--- config.mk ---
export PLATFORM = asap7
export DESIGN_NAME = instr_fetch_unit
export DESIGN_NICKNAME = d
export VERILOG_FILES = /design/src/rtl/riscv_pkg.sv /design/src/rtl/fetch_pc_reg.sv /design/src/rtl/instr_fetch_unit.sv
export SDC_FILE = /design/constraint.sdc
export NUM_CORES = 1
export LEC_CHECK = 0
export BUFFER_PORTS_ARGS = -buffer_cell BUFx2_ASAP7_75t_R
export CORE_ASPECT_RATIO = 1.25
export CORE_UTILIZATION = 45
export CORNER = BC
export CTS_CLUSTER_SIZE = 16
export DETAILED_ROUTE_END_ITERATION = 8
export GPL_TIMING_DRIVEN = 0
export PLACE_DENSITY = 0.7
export SLEW_MARGIN = 0
export SYNTH_ARGS = -nofsm -noshare
export SYNTH_HDL_FRONTEND = slang
export SYNTH_HIERARCHICAL = 1
export SYNTH_MINIMUM_KEEP_SIZE = 0
export SYNTH_SLANG_ARGS = --single-unit
--- constraint.sdc ---
# times in ps, capacitances in fF
create_clock -name clk -period 618 [get_ports clk]
set_input_delay 123.6 -clock clk [delete_from_list [all_inputs] [get_ports clk]]
set_output_delay 123.6 -clock clk [all_outputs]
set_load 2 [all_outputs]
--- src/rtl/riscv_pkg.sv ---
// Shared RISC-V front-end definitions: canonical NOP, major opcodes and the
// fetch-unit state encoding.
package riscv_pkg;

    localparam logic [31:0] NOP_INSTR = 32'h0000_0013;

    localparam logic [6:0] OP_LOAD   = 7'h03;
    localparam logic [6:0] OP_STORE  = 7'h23;
    localparam logic [6:0] OP_R_TYPE = 7'h33;
    localparam logic [6:0] OP_I_TYPE = 7'h13;
    localparam logic [6:0] OP_BRANCH = 7'h63;

    typedef enum logic [1:0] {
        REQ  = 2'd0,
        WAIT = 2'd1,
        HOLD = 2'd2
    } ifu_state_e;

    function automatic logic is_misaligned(input logic [1:0] low_bits);
        return (low_bits != 2'b00);
    endfunction

endpackage

--- src/rtl/fetch_pc_reg.sv ---
// Fetch program counter: synchronous reset to RESET_PC, redirect load, and
// sequential +4 step that wraps modulo 2^XLEN.
module fetch_pc_reg
    import riscv_pkg::*;
#(
    parameter int              XLEN     = 32,
    parameter logic [XLEN-1:0] RESET_PC = {XLEN{1'b0}}
) (
    input  logic            clk,
    input  logic            rst,
    input  logic            load,
    input  logic            inc,
    input  logic [XLEN-1:0] load_pc,
    output logic [XLEN-1:0] pc
);

    localparam logic [XLEN-1:0] PC_STEP = {{(XLEN-3){1'b0}}, 3'd4};

    logic [XLEN-1:0] pc_r;

    // PC register: a redirect load outranks the sequential step
    always_ff @(posedge clk) begin
        if (rst) begin
            pc_r <= RESET_PC;
        end else if (load) begin
            pc_r <= load_pc;
        end else if (inc) begin
            pc_r <= pc_r + PC_STEP;
        end else begin
            pc_r <= pc_r;
        end
    end

    assign pc = pc_r;

endmodule

--- src/rtl/instr_fetch_unit.sv ---
// Fetch stage: one outstanding imem request, holds the fetched word for decode.
// Define IFU_MISALIGN_CHK_EN to add the fetch_misalign flag for unaligned redirects.
module instr_fetch_unit
    import riscv_pkg::*;
#(
    parameter int              XLEN     = 32,
    parameter logic [XLEN-1:0] RESET_PC = {XLEN{1'b0}}
) (
    input  logic            clk,
    input  logic            rst,
    output logic            imem_req_valid,
    input  logic            imem_req_ready,
    output logic [XLEN-1:0] imem_addr,
    input  logic            imem_rsp_valid,
    input  logic [31:0]     imem_rsp_data,
    input  logic            redirect_valid,
    input  logic [XLEN-1:0] redirect_pc,
    output logic            dec_valid,
    input  logic            dec_ready,
    output logic [31:0]     dec_instr,
    output logic [6:0]      dec_op,
    output logic [XLEN-1:0] dec_pc
`ifdef IFU_MISALIGN_CHK_EN
    ,
    output logic            fetch_misalign
`endif
);

    ifu_state_e      state_r, state_n;
    logic            kill_r, kill_n;
    logic            req_valid_r;
    logic            dec_valid_r, dec_valid_n;
    logic [31:0]     dec_instr_r, dec_instr_n;
    logic [XLEN-1:0] dec_pc_r, dec_pc_n;
    logic            pc_load_s, pc_inc_s;
    logic [XLEN-1:0] fetch_pc_s;
    logic [XLEN-1:0] target_s;

`ifdef IFU_MISALIGN_CHK_EN
    logic            misalign_r, misalign_n;
    assign target_s = redirect_pc;
`else
    // Without the checker the low two target bits are simply dropped.
    assign target_s = redirect_pc & ~{{(XLEN-2){1'b0}}, 2'b11};
`endif

    fetch_pc_reg #(
        .XLEN     (XLEN),
        .RESET_PC (RESET_PC)
    ) u_fetch_pc (
        .clk     (clk),
        .rst     (rst),
        .load    (pc_load_s),
        .inc     (pc_inc_s),
        .load_pc (target_s),
        .pc      (fetch_pc_s)
    );

    // Next-state and holding-register update; redirect outranks every handshake
    always_comb begin
        state_n     = state_r;
        kill_n      = kill_r;
        dec_valid_n = dec_valid_r;
        dec_instr_n = dec_instr_r;
        dec_pc_n    = dec_pc_r;
        pc_load_s   = 1'b0;
        pc_inc_s    = 1'b0;
`ifdef IFU_MISALIGN_CHK_EN
        misalign_n  = misalign_r;
`endif
        case (state_r)
            REQ: begin
                if (redirect_valid) begin
                    pc_load_s = 1'b1;
                    if (req_valid_r && imem_req_ready) begin
                        state_n = WAIT;
                        kill_n  = 1'b1;
                    end else begin
                        state_n = REQ;
                    end
                end else if (req_valid_r && imem_req_ready) begin
                    state_n = WAIT;
                end else begin
                    state_n = REQ;
                end
            end
            WAIT: begin
                if (redirect_valid) begin
                    pc_load_s = 1'b1;
                    if (imem_rsp_valid) begin
                        kill_n  = 1'b0;
                        state_n = REQ;
                    end else begin
                        kill_n  = 1'b1;
                        state_n = WAIT;
                    end
                end else if (imem_rsp_valid) begin
                    if (kill_r) begin
                        kill_n  = 1'b0;
                        state_n = REQ;
                    end else begin
                        dec_valid_n = 1'b1;
                        dec_instr_n = imem_rsp_data;
                        dec_pc_n    = fetch_pc_s;
                        pc_inc_s    = 1'b1;
                        state_n     = HOLD;
                    end
                end else begin
                    state_n = WAIT;
                end
            end
            HOLD: begin
                if (redirect_valid) begin
                    dec_valid_n = 1'b0;
                    dec_instr_n = NOP_INSTR;
                    pc_load_s   = 1'b1;
                    state_n     = REQ;
                end else if (dec_valid_r && dec_ready) begin
                    dec_valid_n = 1'b0;
                    dec_instr_n = NOP_INSTR;
                    state_n     = REQ;
                end else begin
                    state_n = HOLD;
                end
            end
            default: begin
                state_n     = REQ;
                kill_n      = 1'b0;
                dec_valid_n = 1'b0;
                dec_instr_n = NOP_INSTR;
            end
        endcase
`ifdef IFU_MISALIGN_CHK_EN
        // An unaligned target parks the unit with nothing valid until an aligned redirect.
        if (redirect_valid) begin
            if (is_misaligned(redirect_pc[1:0])) begin
                misalign_n  = 1'b1;
                pc_load_s   = 1'b0;
                pc_inc_s    = 1'b0;
                kill_n      = 1'b0;
                dec_valid_n = 1'b0;
                dec_instr_n = NOP_INSTR;
                state_n     = HOLD;
            end else begin
                misalign_n = 1'b0;
            end
        end else begin
            misalign_n = misalign_r;
        end
`endif
    end

    // State and holding registers; request valid is registered from the next state
    always_ff @(posedge clk) begin
        if (rst) begin
            state_r     <= REQ;
            kill_r      <= 1'b0;
            req_valid_r <= 1'b1;
            dec_valid_r <= 1'b0;
            dec_instr_r <= NOP_INSTR;
            dec_pc_r    <= RESET_PC;
        end else begin
            state_r     <= state_n;
            kill_r      <= kill_n;
            req_valid_r <= (state_n == REQ);
            dec_valid_r <= dec_valid_n;
            dec_instr_r <= dec_instr_n;
            dec_pc_r    <= dec_pc_n;
        end
    end

`ifdef IFU_MISALIGN_CHK_EN
    // Sticky misalignment flag
    always_ff @(posedge clk) begin
        if (rst) begin
            misalign_r <= 1'b0;
        end else begin
            misalign_r <= misalign_n;
        end
    end

    assign fetch_misalign = misalign_r;
`endif

    assign imem_req_valid = req_valid_r;
    assign imem_addr      = fetch_pc_s;
    assign dec_valid      = dec_valid_r;
    assign dec_instr      = dec_instr_r;
    assign dec_op         = dec_instr_r[6:0];
    assign dec_pc         = dec_pc_r;

endmodule

**After elaboration in Yosys (flattened, before gate mapping)**

Index checks and enable logic that the tools add are counted.

- Output and inout port bits: 105
- Bits of input ports: 70
- Register bits: 101
- Logic and storage cells: 66

- Muxes and demuxes: 34
- $add $sub $neg: 1
- Bitwise gates (word level): 4
- Equal/unequal tests: 9
- Reductions and logical operators: 10

Operators with widths:

| kind | number |
|---|---|
| $mux 32 | 7 |
| $pmux 32 s3 | 1 |
| $add 32x3->32 const B | 1 |
| $mux 1 | 18 |
| $mux 2 | 5 |
| $ne 2x2->1 const B | 5 |
| $reduce_and 4->1 | 2 |
| $ne 3x3->1 const B | 2 |
| $pmux 1 s3 | 2 |
| $pmux 2 s3 | 1 |
| $reduce_and 5->1 | 1 |
| $logic_not 2->1 | 2 |
| $not 1->1 | 4 |
| $reduce_or 3->1 | 1 |
| $eq 2x1->1 const B | 1 |
| $eq 2x2->1 const B | 1 |
| $logic_and 1x1->1 | 2 |
| $reduce_bool 2->1 | 1 |
| $reduce_or 2->1 | 1 |

**Logic depth before layout (Yosys ltp)**

Gate-level depths: netlist (run 1).

- Depth after elaboration: 6
- Depth in mapped cells: 9
- Depth with buffers taken out: 7

**Cells and area by module**

The synthesis (run 1) kept the hierarchy.

Modules (own cells, without submodules):

| module | cells each | area an instance (µm²) | instances | sequential area each (µm²) |
|---|---|---|---|---|
| instr_fetch_unit | 288 | 38.112 | 1 | 20.120 |
| fetch_pc_reg | 284 | 33.490 | 1 | 9.331 |

**Least setup slack after synthesis (run 1)**

Ideal clock, no wire load.

- Kind: input -> register
- Start: input imem_rsp_valid
- End: register u_fetch_pc.pc_r[17] (netlist: u_fetch_pc/pc[17])
- Setup time: 15.4 ps
- Data arrival time: 315.5 ps
- Path buffers: 2
- Slack: 287.1 ps
- Required time: 602.6 ps
- Stages: 9
- Path through: INVx2 > OR5x1 > INVx1 > BUFx4f > INVx1 > BUFx2 > OR5x1 > OAI21x1 > AND4x1

- Longest elaborated chain between the ends: 4

Ends and longest elaborated chain:

| what | line | RTL |
|---|---|---|
| start, declared | instr_fetch_unit.sv:14 | `input logic imem_rsp_valid,` |
| $mux 1 | instr_fetch_unit.sv:97 | `end else if (imem_rsp_valid) begin` |
| $mux 1 | instr_fetch_unit.sv:88 | `if (redirect_valid) begin` |
| $mux 1 | instr_fetch_unit.sv:71 | `case (state_r)` |
| named net pc_inc_s | instr_fetch_unit.sv:35 | `logic pc_load_s, pc_inc_s;` |
| $reduce_bool 2->1 (no line) | n/a |  |
| end signal, assigned | fetch_pc_reg.sv:26 | `pc_r <= load_pc;` |
| end signal, assigned | fetch_pc_reg.sv:28 | `pc_r <= pc_r + PC_STEP;` |
| end signal, assigned | fetch_pc_reg.sv:30 | `pc_r <= pc_r;` |
| end, declared | fetch_pc_reg.sv:19 | `logic [XLEN-1:0] pc_r;` |

The timed path passes the listed nets, and every way through them passes these cells.
A chain may end at the register's enable or synchronous reset.

**Worst setup path after layout (run 1)**

Same ends and word-level chain as after synthesis.

==> results of run 1 <==
-- area by class of cell --
cell class                 instances  area (sq um)  share of cell area
clock inverter                     7          1.24              0.0139
inverter                         117          5.18              0.0579
multi-input combinational        302          32.2               0.361
tap                              102          2.97              0.0333
buffer                            51          4.69              0.0526
sequential                       101          29.5               0.330
clock buffer                       9         0.919              0.0103
timing repair buffer             172          12.5               0.140
tie                                2        0.0875            0.000979
-- flip-flops by register name, indices dropped and copies added (netlist names) --
| register | flops |
|---|---|
| state_r | 2 |
| imem_req_valid | 1 |
| kill_r | 1 |
| dec_instr | 32 |
| u_fetch_pc/pc | 32 |
| dec_valid | 1 |
| dec_pc | 32 |
-- kinds of logic after synthesis --
logic type,after synthesis
flops,101
compound gates,149
other cells,1
buf+inv,168
xor+xnor,4
simple gates,149
-- worst max-delay path, delay by kind of cell --
family	cells	cell delay [ps]
AOI/OAI and AO/OA	1	11
buffers and inverters	6	125
and+or+nand+nor	3	109
-- path summary, 6_finish.rpt --
kind | slack [ps] | depth (start not counted) | endpoint | from
worst max-delay path | 285 | 10 | u_fetch_pc/pc[17] | imem_rsp_valid
worst min register to register | 39 | 1 | dec_instr[4] | dec_instr[4]
worst max register to register | 319 | 9 | u_fetch_pc/pc[17] | state_r[1]
worst min-delay path | 39 | 1 | dec_instr[4] | dec_instr[4]
-- stage by stage --
stage / worst slack [ps] / area, sq um / std cells / hold slack, ps
finish: 285 / 89.3 / 863 / 38.6
global route: 281 / 89.3 / 863 / 40.0
CTS: 292 / 89.3 / 863 / 38.8
detailed placement: 234 / 87.2 / 847 / 37.4
global placement: 236 / 87.2 / 847 / 37.2
floorplan: 287 / 71.6 / 573 / 36.1
-- routing by layer --
| layer | track usage | part of all wire |
|---|---|---|
| M3 | 0.208 | 0.47 |
| M6 | 0 | 0 |
| M2 | 0.204 | 0.36 |
| M4 | 0.0484 | 0.12 |
| M7 | 0 | 0 |
| M5 | 0.0367 | 0.045 |
-- cell usage in the layout, fill, tap and decap left out, types with 3 or more instances in the layout --
master,n
BUFx2,206
INVx1,114
DFFHQNx1,101
OR2x2,44
AO32x1,43
OA211x2,38
OR3x1,22
OR4x1,20
NOR2x1,18
OAI21x1,16
AO21x1,14
AND2x2,13
AO22x1,13
OA21x2,12
AND3x1,9
BUFx6f,9
BUFx4,9
NAND2x1,7
OR5x1,6
BUFx3,6
AND4x1,4
INVx6,4
XNOR2x2,4
AOI22x1,3
NOR3x1,3
-- power by group through the flow --
stage	Combinational (W)	Sequential [W]	Clock, W
3_5_place_dp	0.0000874	0.000279	0
2_1_floorplan	0.0000586	0.000278	0
5_1_grt	0.0000916	0.000270	0.000156
3_3_place_gp	0.0000866	0.000279	0
6_report	0.0000874	0.000269	0.000147
4_1_cts	0.0000878	0.000269	0.000149
==> qor.csv, run 1 <==
metric,value,unit
avgSynthCellArea,0.125,sq um
coreArea,155,sq um
die_h,16.1,um
drc,0,
yosysUniqueCellTypes,36,
ys_seq_area_frac,0.411,
critPathMaxFanout,12,
synth_top_area_frac,0.411,
ctsResizeCount,0,
dr_wl_m3,853,um
drive_gt1_frac,0.470,
rows,51,
endpoint_kind,flop,
drv_slew,0,
cpMaxStageDelayCell,OR5x1,
p_leak,57.9,nW
synth_fa_ha_area_frac,0,
synth_comb_area_leader,compound AO/OA/AOI/OAI gates,
clockRootBuffer,BUFx4,
max_freq,3000,MHz
syn_area,71.6,sq um
vias_per_cell,6.82,
synth_seq_cells,101,
internal-power,0.000351,W
synth_xor_area_frac,0.00896,
ys_top_cells_by_area,"DFFHQNx1, AO32x1, INVx1, OA211x2, OR2x2",
period_needed,333,ps
n_fill_cell,838,
syn_to_final_growth,24.7,%
dp_hpwl,1.39,mm
synth-main-ff-cell,DFFHQNx1,
netlist_instances,572,
worst_pin_slew,47.8,ps
grt_max_degree,20,
power.density,5650,mW/mm^2
cts_tree,built,
cts_buffers,9,
die-area,214,sq um
cp_cell_sequence,BUFx2 -> INVx2 -> OR5x1 -> INVx1 -> BUFx4f -> INVx1 -> BUFx2 -> OR5x1 -> OAI21x1 -> AND4x1,
initial_core_util,0.463,
yosys.area_share.simple,0.195,
async_reset_ff_frac,0,
pwr-share-seq,0.534,
cp.arrival,375,ps
grt_pass1_vias,5830,
clk_pin_slew,24,ps
clkPwrFrac,0.292,
h-tree-depth,3,
synth_area_leader_cell,DFFHQNx1,
start_kind,primary input,
gp_congestion,0.595,
crit_required,660,ps
yosys_warnings,33,
ant_nets,0,
vias,5889,
grt_pass1_wl,2.83,mm
cts_buffer_depth,2,
fin_setup_tns,0,ps
dr.pass1.iters,4,
slowest_delay,50,ps
io_buffers,172,
status,"complete, no violations",
final_core_utilization,0.577,
yosysMostFrequentCell,INVx1,
hold_class,reg -> reg,
cts.sinks,101,
antenna_cells,0,
clk_latency,51,ps
power.total,0.000504,W
synth_compound_area_frac,0.246,
setup-violations-final,0,
nets,826,
swShare,0.303,
criticalPathCategory,in -> reg,
io_pins,175,
grt_overflow,0,
drtIter0Drc,124,
relSlewSlack,0.851,
grt_usage,0.102,
synth_common_cells,"INVx1, DFFHQNx1, OR2x2",
holdBufCountCts,0,
combPwrFrac,0.173,
hold_viol,0,
postCtsSetupRepairBufs,0,
routedLengthm2,647,um
finalCritPeriodShare,0.540,
rsz0062_at_grt,false,
cap_viol_max_count,0,
fin_worst_skew,3.94,ps
wl,1.80,mm
dieWidth,13.3,um
wl_m4,216,um
ir_drop,0.00306,V
wl_per_cell,2.08,um
switchingPower,0.000153,W
No activity file was read; power rests on OpenSTA's default activity.
==> inputs of run 2 (changes only) <==
- ABC_AREA: default -> 1
- PLACE_DENSITY: 0.7 -> 0.68
- clock period: 618 -> 340 ps (I/O delays scaled with it)
==> run 2 against run 1 <==
Hold slack got worse by 10 ps. Critical path depth increased by 1. Flip-flop and latch count stayed put. Clock-buffer cell count up 3. Sequential share of layout area decreased by 4.9 points.
==> qor.csv, run 2 <==
metric,value,unit,change
worst_pin_slew,59.5,ps,was 47.8 ps
crit_required,389,ps,was 660 ps
syn_area,86.8,sq um,was 71.6 sq um
ctsResizeCount,0,,unchanged
dp_hpwl,1.57,mm,was 1.39 mm
ff_latch_area,29.5,sq um,unchanged
cts_buffer_depth,2,,unchanged
io_pins,175,,unchanged
internal-power,0.000671,W,was 0.000351 W
criticalPathCategory,reg -> reg,,was in -> reg
grt_pass1_wl,3.03,mm,was 2.83 mm
period_needed,278,ps,
antenna_cells,0,,unchanged
drtIter0Drc,36,,was 124
async_reset_ff_frac,0,,unchanged
synth-main-ff-cell,DFFHQNx1,,unchanged
cts.sinks,101,,unchanged
wl,1.92,mm,was 1.80 mm
ys_seq_area_frac,0.339,,was 0.411
rows,57,,was 51
synth_top_area_frac,0.339,,was 0.411
rr_worst_depth,11,,was 9
hold_viol,0,,unchanged
nets,970,,was 826
gp_congestion,0.546,,was 0.595
fin_setup_tns,0,ps,unchanged
ir_drop,0.00367,V,was 0.00306 V
dr.pass1.iters,3,,was 4
clk_pin_slew,26,ps,was 24 ps
vias_per_cell,6.27,,was 6.82
grt_usage,0.0937,,was 0.102
rsz0062_at_grt,false,,unchanged
drc,0,,unchanged
critPathMaxFanout,13,,was 12
cts_buffers,9,,unchanged
coreArea,190,sq um,was 155 sq um
fin_area,105,sq um,was 89.3 sq um
synth_common_cells,"NAND2x1, INVx1, DFFHQNx1",,"was INVx1, DFFHQNx1, OR2x2"
cap_viol_max_count,0,,unchanged
yosysMostFrequentCell,NAND2x1,,was INVx1
grt_overflow,0,,unchanged
r2r-start,state_r[0],,was state_r[1]
cp-startpoint,state_r[0],,was imem_rsp_valid
clockRootBuffer,BUFx4,,unchanged
io_buffers,171,,was 172
synth_seq_cells,101,,unchanged
grt_pass1_vias,6145,,was 5830
max_freq,3600,MHz,
clkPwrFrac,0.319,,was 0.292
syn_to_final_growth,20.9,%,was 24.7%
final_cell_mix,"BUFx2, NAND2x1, INVx1, DFFHQNx1, AOI21x1",,"was BUFx2, INVx1, DFFHQNx1, OR2x2, AO32x1"
vias,6385,,was 5889
relSlewSlack,0.814,,was 0.851
min-delay-start,redirect_pc[21],,was dec_instr[4]
netlist_instances,717,,was 572
swShare,0.307,,was 0.303
final_core_utilization,0.552,,was 0.577
pwr-share-seq,0.496,,was 0.534
avgSynthCellArea,0.121,sq um,was 0.125 sq um
fin_worst_skew,5.01,ps,was 3.94 ps
final_common_cell,BUFx2,,unchanged
die-area,253,sq um,was 214 sq um
holdBufCountCts,0,,unchanged
yosysUniqueCellTypes,27,,was 36
setup-violations-final,0,,unchanged
n_fill_cell,1085,,was 838
start_kind,flop,,was primary input
clk_latency,52,ps,was 51 ps
h-tree-depth,3,,unchanged
drv_slew,0,,unchanged
grt_max_degree,18,,was 20
postCtsSetupRepairBufs,0,,unchanged
cp.arrival,327,ps,was 375 ps
ant_nets,0,,unchanged
multi_input_area,48.4,sq um,was 32.2 sq um
hold_class,in -> reg,,was reg -> reg
switchingPower,0.000297,W,was 0.000153 W
finalCritPeriodShare,0.818,,
initial_core_util,0.456,,was 0.463
ys_top_cells_by_area,"DFFHQNx1, AOI21x1, NAND2x1, OAI21x1, INVx1",,"was DFFHQNx1, AO32x1, INVx1, OA211x2, OR2x2"
synth_area_leader_cell,DFFHQNx1,,unchanged
power.total,0.000968,W,was 0.000504 W
status,"complete, no violations",,unchanged
power.density,9230,mW/mm^2,was 5650 mW/mm^2
endpoint_kind,flop,,unchanged
yosys_warnings,33,,unchanged
dieWidth,14.4,um,was 13.3 um
p_leak,62.8,nW,was 57.9 nW
drive_gt1_frac,0.326,,was 0.470
dp.cells,1003,,was 847
cts_tree,built,,unchanged
die_h,17.5,um,was 16.1 um
stdcell_count,1019,,was 863
hold_depth,3,,was 1
wl_per_cell,1.89,um,was 2.08 um
combPwrFrac,0.185,,was 0.173
placed_cell_area,103,sq um,was 87.2 sq um
[run 2: cells by family after synthesis]
logic type / share of synthesized area
flops: 0.339
buf+inv: 0.102
simple gates: 0.242
xor+xnor: 0.00185
other cells: 0.000504
compound gates: 0.314
[run 2: power by group through the flow]
stage	logic, W	registers, W	clock network (W)
floorplan	0.000128	0.000497	0
global placement	0.000180	0.000498	0
detailed placement	0.000180	0.000498	0
CTS	0.000180	0.000480	0.000313
global route	0.000187	0.000482	0.000324
finish	0.000179	0.000480	0.000309
[run 2: final cells by class]
class | count | area share
Inverter | 119 | 0.0507
Multi-Input combinational cell | 449 | 0.461
Buffer | 47 | 0.0340
Sequential cell | 101 | 0.281
Clock buffer | 12 | 0.0163
Tie cell | 2 | 0.000833
Timing Repair Buffer | 171 | 0.119
Tap cell | 114 | 0.0317
Clock inverter | 4 | 0.00583
[run 2: critical path: stages (launching register included)]
cell,delay [ps]
DFFHQNx1,54
NOR2x2,22
NAND2x2,29
NOR2x2,27
BUFx3,33
INVx1,13
NOR2x1,10
BUFx2,28
INVx2,22
AOI21x1,11
NAND2x1,13
AOI21x1,7
[run 2: worst paths after layout]
kind                            end  slack (ps)
setup / recovery  u_fetch_pc/pc[19]          62
setup reg to reg  u_fetch_pc/pc[19]          62
hold reg to reg       dec_instr[15]          44
hold / removal    u_fetch_pc/pc[21]          29
[run 2: layer usage]
layer  vias to the layer above  wire length, um  GRT usage
M7                           -                0          0
M3                         300              969      0.200
M4                          97              153     0.0278
M1                        2629                -          -
M6                           0                0          0
M5                           0               85     0.0301
M2                        3359              717      0.197
[run 2: through the flow]
step / hold slack, ps / setup WS [ps]
after floorplan: 47.8 / 68.6
after global placement: 42.9 / 18.7
after CTS: 28.4 / 59.9
after detailed placement: 43.2 / 20.6
after global routing: 25.8 / 46.9
final: 28.6 / 62.0
==> inputs of run 3 (changes only) <==
- ABC_AREA: 1 -> 0
- PLACE_DENSITY: 0.68 -> 0.73
- clock period: 340 -> 240 ps (I/O delays scaled with it)
==> run 3 against run 2 <==
Via count is 5.7% lower. Critical path type unchanged. Highest routed layer unchanged. Design area shrank 14%. Clock skew shrank 0.42 ps. Setup slack got worse by 50 ps.
==> qor.csv, run 3 (synthesized netlist as in run 1, its figures left out) <==
metric,value,unit,change
io_buffers,172,,was 171
dp_hpwl,1.40,mm,was 1.57 mm
nets,828,,was 970
initial_core_util,0.463,,was 0.456
final_cell_mix,"BUFx2, INVx1, DFFHQNx1, OR2x2, AO32x1",,"was BUFx2, NAND2x1, INVx1, DFFHQNx1, AOI21x1"
cts_tree,built,,unchanged
antenna_cells,0,,unchanged
wl,1.79,mm,was 1.92 mm
h-tree-depth,3,,unchanged
cap_viol_max_count,0,,unchanged
endpoint_kind,flop,,unchanged
power.total,0.00132,W,was 0.000968 W
drc,0,,unchanged
power.density,14700,mW/mm^2,was 9230 mW/mm^2
grt_max_degree,21,,was 18
dp.cells,847,,was 1003
final_core_utilization,0.581,,was 0.552
drtIter0Drc,149,,was 36
period_needed,228,ps,was 278 ps
cts_buffers,9,,unchanged
p_leak,58.6,nW,was 62.8 nW
relSlewSlack,0.852,,was 0.814
clk_latency,52,ps,about the same
vias_per_cell,6.96,,was 6.27
hold_viol,0,,unchanged
grt_overflow,0,,unchanged
crit_required,283,ps,was 389 ps
ant_nets,0,,unchanged
holdBufCountCts,0,,unchanged
drive_gt1_frac,0.477,,was 0.326
start_kind,flop,,unchanged
clockRootBuffer,BUFx4,,unchanged
cts_buffer_depth,2,,unchanged
finalCritPeriodShare,0.949,,was 0.818
die-area,214,sq um,was 253 sq um
dieWidth,13.3,um,was 14.4 um
holdWs,5.07,ps,was 28.6 ps
max_freq,4390,MHz,was 3600 MHz
clk_pin_slew,26,ps,about the same
gp_congestion,0.583,,was 0.546
dr.pass1.iters,6,,was 3
criticalPathCategory,reg -> reg,,unchanged
die_h,16.1,um,was 17.5 um
cp_cell_sequence,INVx2 -> OR5x2 -> INVx5 -> INVx2 -> BUFx4f -> OR5x1 -> OAI21x1 -> AND4x1,,was NOR2x2 -> NAND2x2 -> NOR2x2 -> BUFx3 -> INVx1 -> NOR2x1 -> BUFx2 -> INVx2 -> AOI21x1 -> NAND2x1 -> AOI21x1
ir_drop,0.00803,V,was 0.00367 V
coreArea,155,sq um,was 190 sq um
cpMaxStageDelayCell,DFFHQNx1,,unchanged
crit_top_cell,INVx2,,
fin_worst_skew,4.59,ps,was 5.01 ps
rsz0062_at_grt,false,,unchanged
worst_pin_slew,47.3,ps,was 59.5 ps
final_common_cell,BUFx2,,unchanged
placed_cell_area,87.2,sq um,was 103 sq um
grt_usage,0.101,,was 0.0937
cts.sinks,101,,unchanged
slowest_delay,52,ps,was 54 ps
stdcell_count,865,,was 1019
setup-violations-final,0,,unchanged
status,"complete, no violations",,unchanged
hold_class,in -> reg,,unchanged
wl_per_cell,2.07,um,was 1.89 um
grt_pass1_wl,2.82,mm,was 3.03 mm
rows,51,,was 57
fin_area,89.9,sq um,was 105 sq um
vias,6019,,was 6385
cp.arrival,271,ps,was 327 ps
io_pins,175,,unchanged
syn_to_final_growth,25.6,%,was 20.9%
critPathMaxFanout,10,,was 13
drv_slew,0,,unchanged
grt_pass1_vias,5910,,was 6145
==> run 3: cell count changes in the layout (fill, tap and decap cells not counted), moves of 17 or more <==
cell     change
AOI22x1     -17
NOR2x1      -29
AOI21x1     -95
OR3x1       +22
OA211x2     +36
OR2x2       +44
NAND2x1    -110
OAI21x1     -62
AO32x1      +43
OR4x1       +19
==> run 3: repair_timing <==
| item | in CTS | in global routing |
|---|---|---|
| cloned | 0 | 0 |
| gates resized for setup | 5 | 2 |
| setup buffers | 1 | 2 |
| setup endpoints to repair | 24 | 2 |
| pin swaps | 2 | 0 |
==> run 3: cell type report <==
| type | count | area, sq um |
|---|---|---|
| fillers | 836 | 64.7 |
| multi-input cells | 302 | 32.3 |
| flip-flops and latches | 101 | 29.5 |
| repair buffers | 175 | 12.8 |
| inverters | 117 | 5.25 |
| plain buffers | 50 | 4.65 |
| well taps | 102 | 2.97 |
| clock inverters | 7 | 1.52 |
| clock buffers | 9 | 0.919 |
| tie cells | 2 | 0.0875 |
==> run 3: report_power, final <==
group,internal (W),switching [W],total (W)
sequential,0.000670,0.0000237,0.000694
clock,0.000126,0.000271,0.000397
combinational,0.000115,0.000111,0.000226
==> run 3: final timing paths <==
check                        start                end  slack [ps]  cells past startpoint
hold reg to reg       dec_instr[0]       dec_instr[0]          40                      1
hold / removal    imem_rsp_data[1]       dec_instr[1]           5                      3
setup / recovery        state_r[1]  u_fetch_pc/pc[17]          12                      8
setup reg to reg        state_r[1]  u_fetch_pc/pc[17]          12                      8
==> run 3: worst max-delay path: cells and delay by family, from the launching register on <==
| kind | cells | cell delay, ps |
|---|---|---|
| AOI/OAI and AO/OA | 1 | 11 |
| buffers and inverters | 4 | 49 |
| DFF | 1 | 52 |
| and+or+nand+nor | 3 | 104 |
==> run 3: layer usage <==
| metal | track usage | up-vias | part of all wire | wire length (um) |
|---|---|---|---|---|
| M5 | 0.0418 | 0 | 0.058 | 104 |
| M2 | 0.199 | 3171 | 0.35 | 626 |
| M6 | 0 | 0 | 0 | 0 |
| M4 | 0.0436 | 100 | 0.11 | 198 |
| M3 | 0.209 | 423 | 0.48 | 863 |
| M1 | - | 2325 | - | - |
| M7 | 0 | - | 0 | 0 |
==> run 3: per-stage QoR <==
step | setup WS [ps] | TNS (ps)
4_1_cts | 0.919 | 0
5_1_grt | 8.09 | 0
6_report | 12.1 | 0
3_3_place_gp | -47.1 | -938
3_5_place_dp | -47.4 | -936
2_1_floorplan | 0.246 | 0
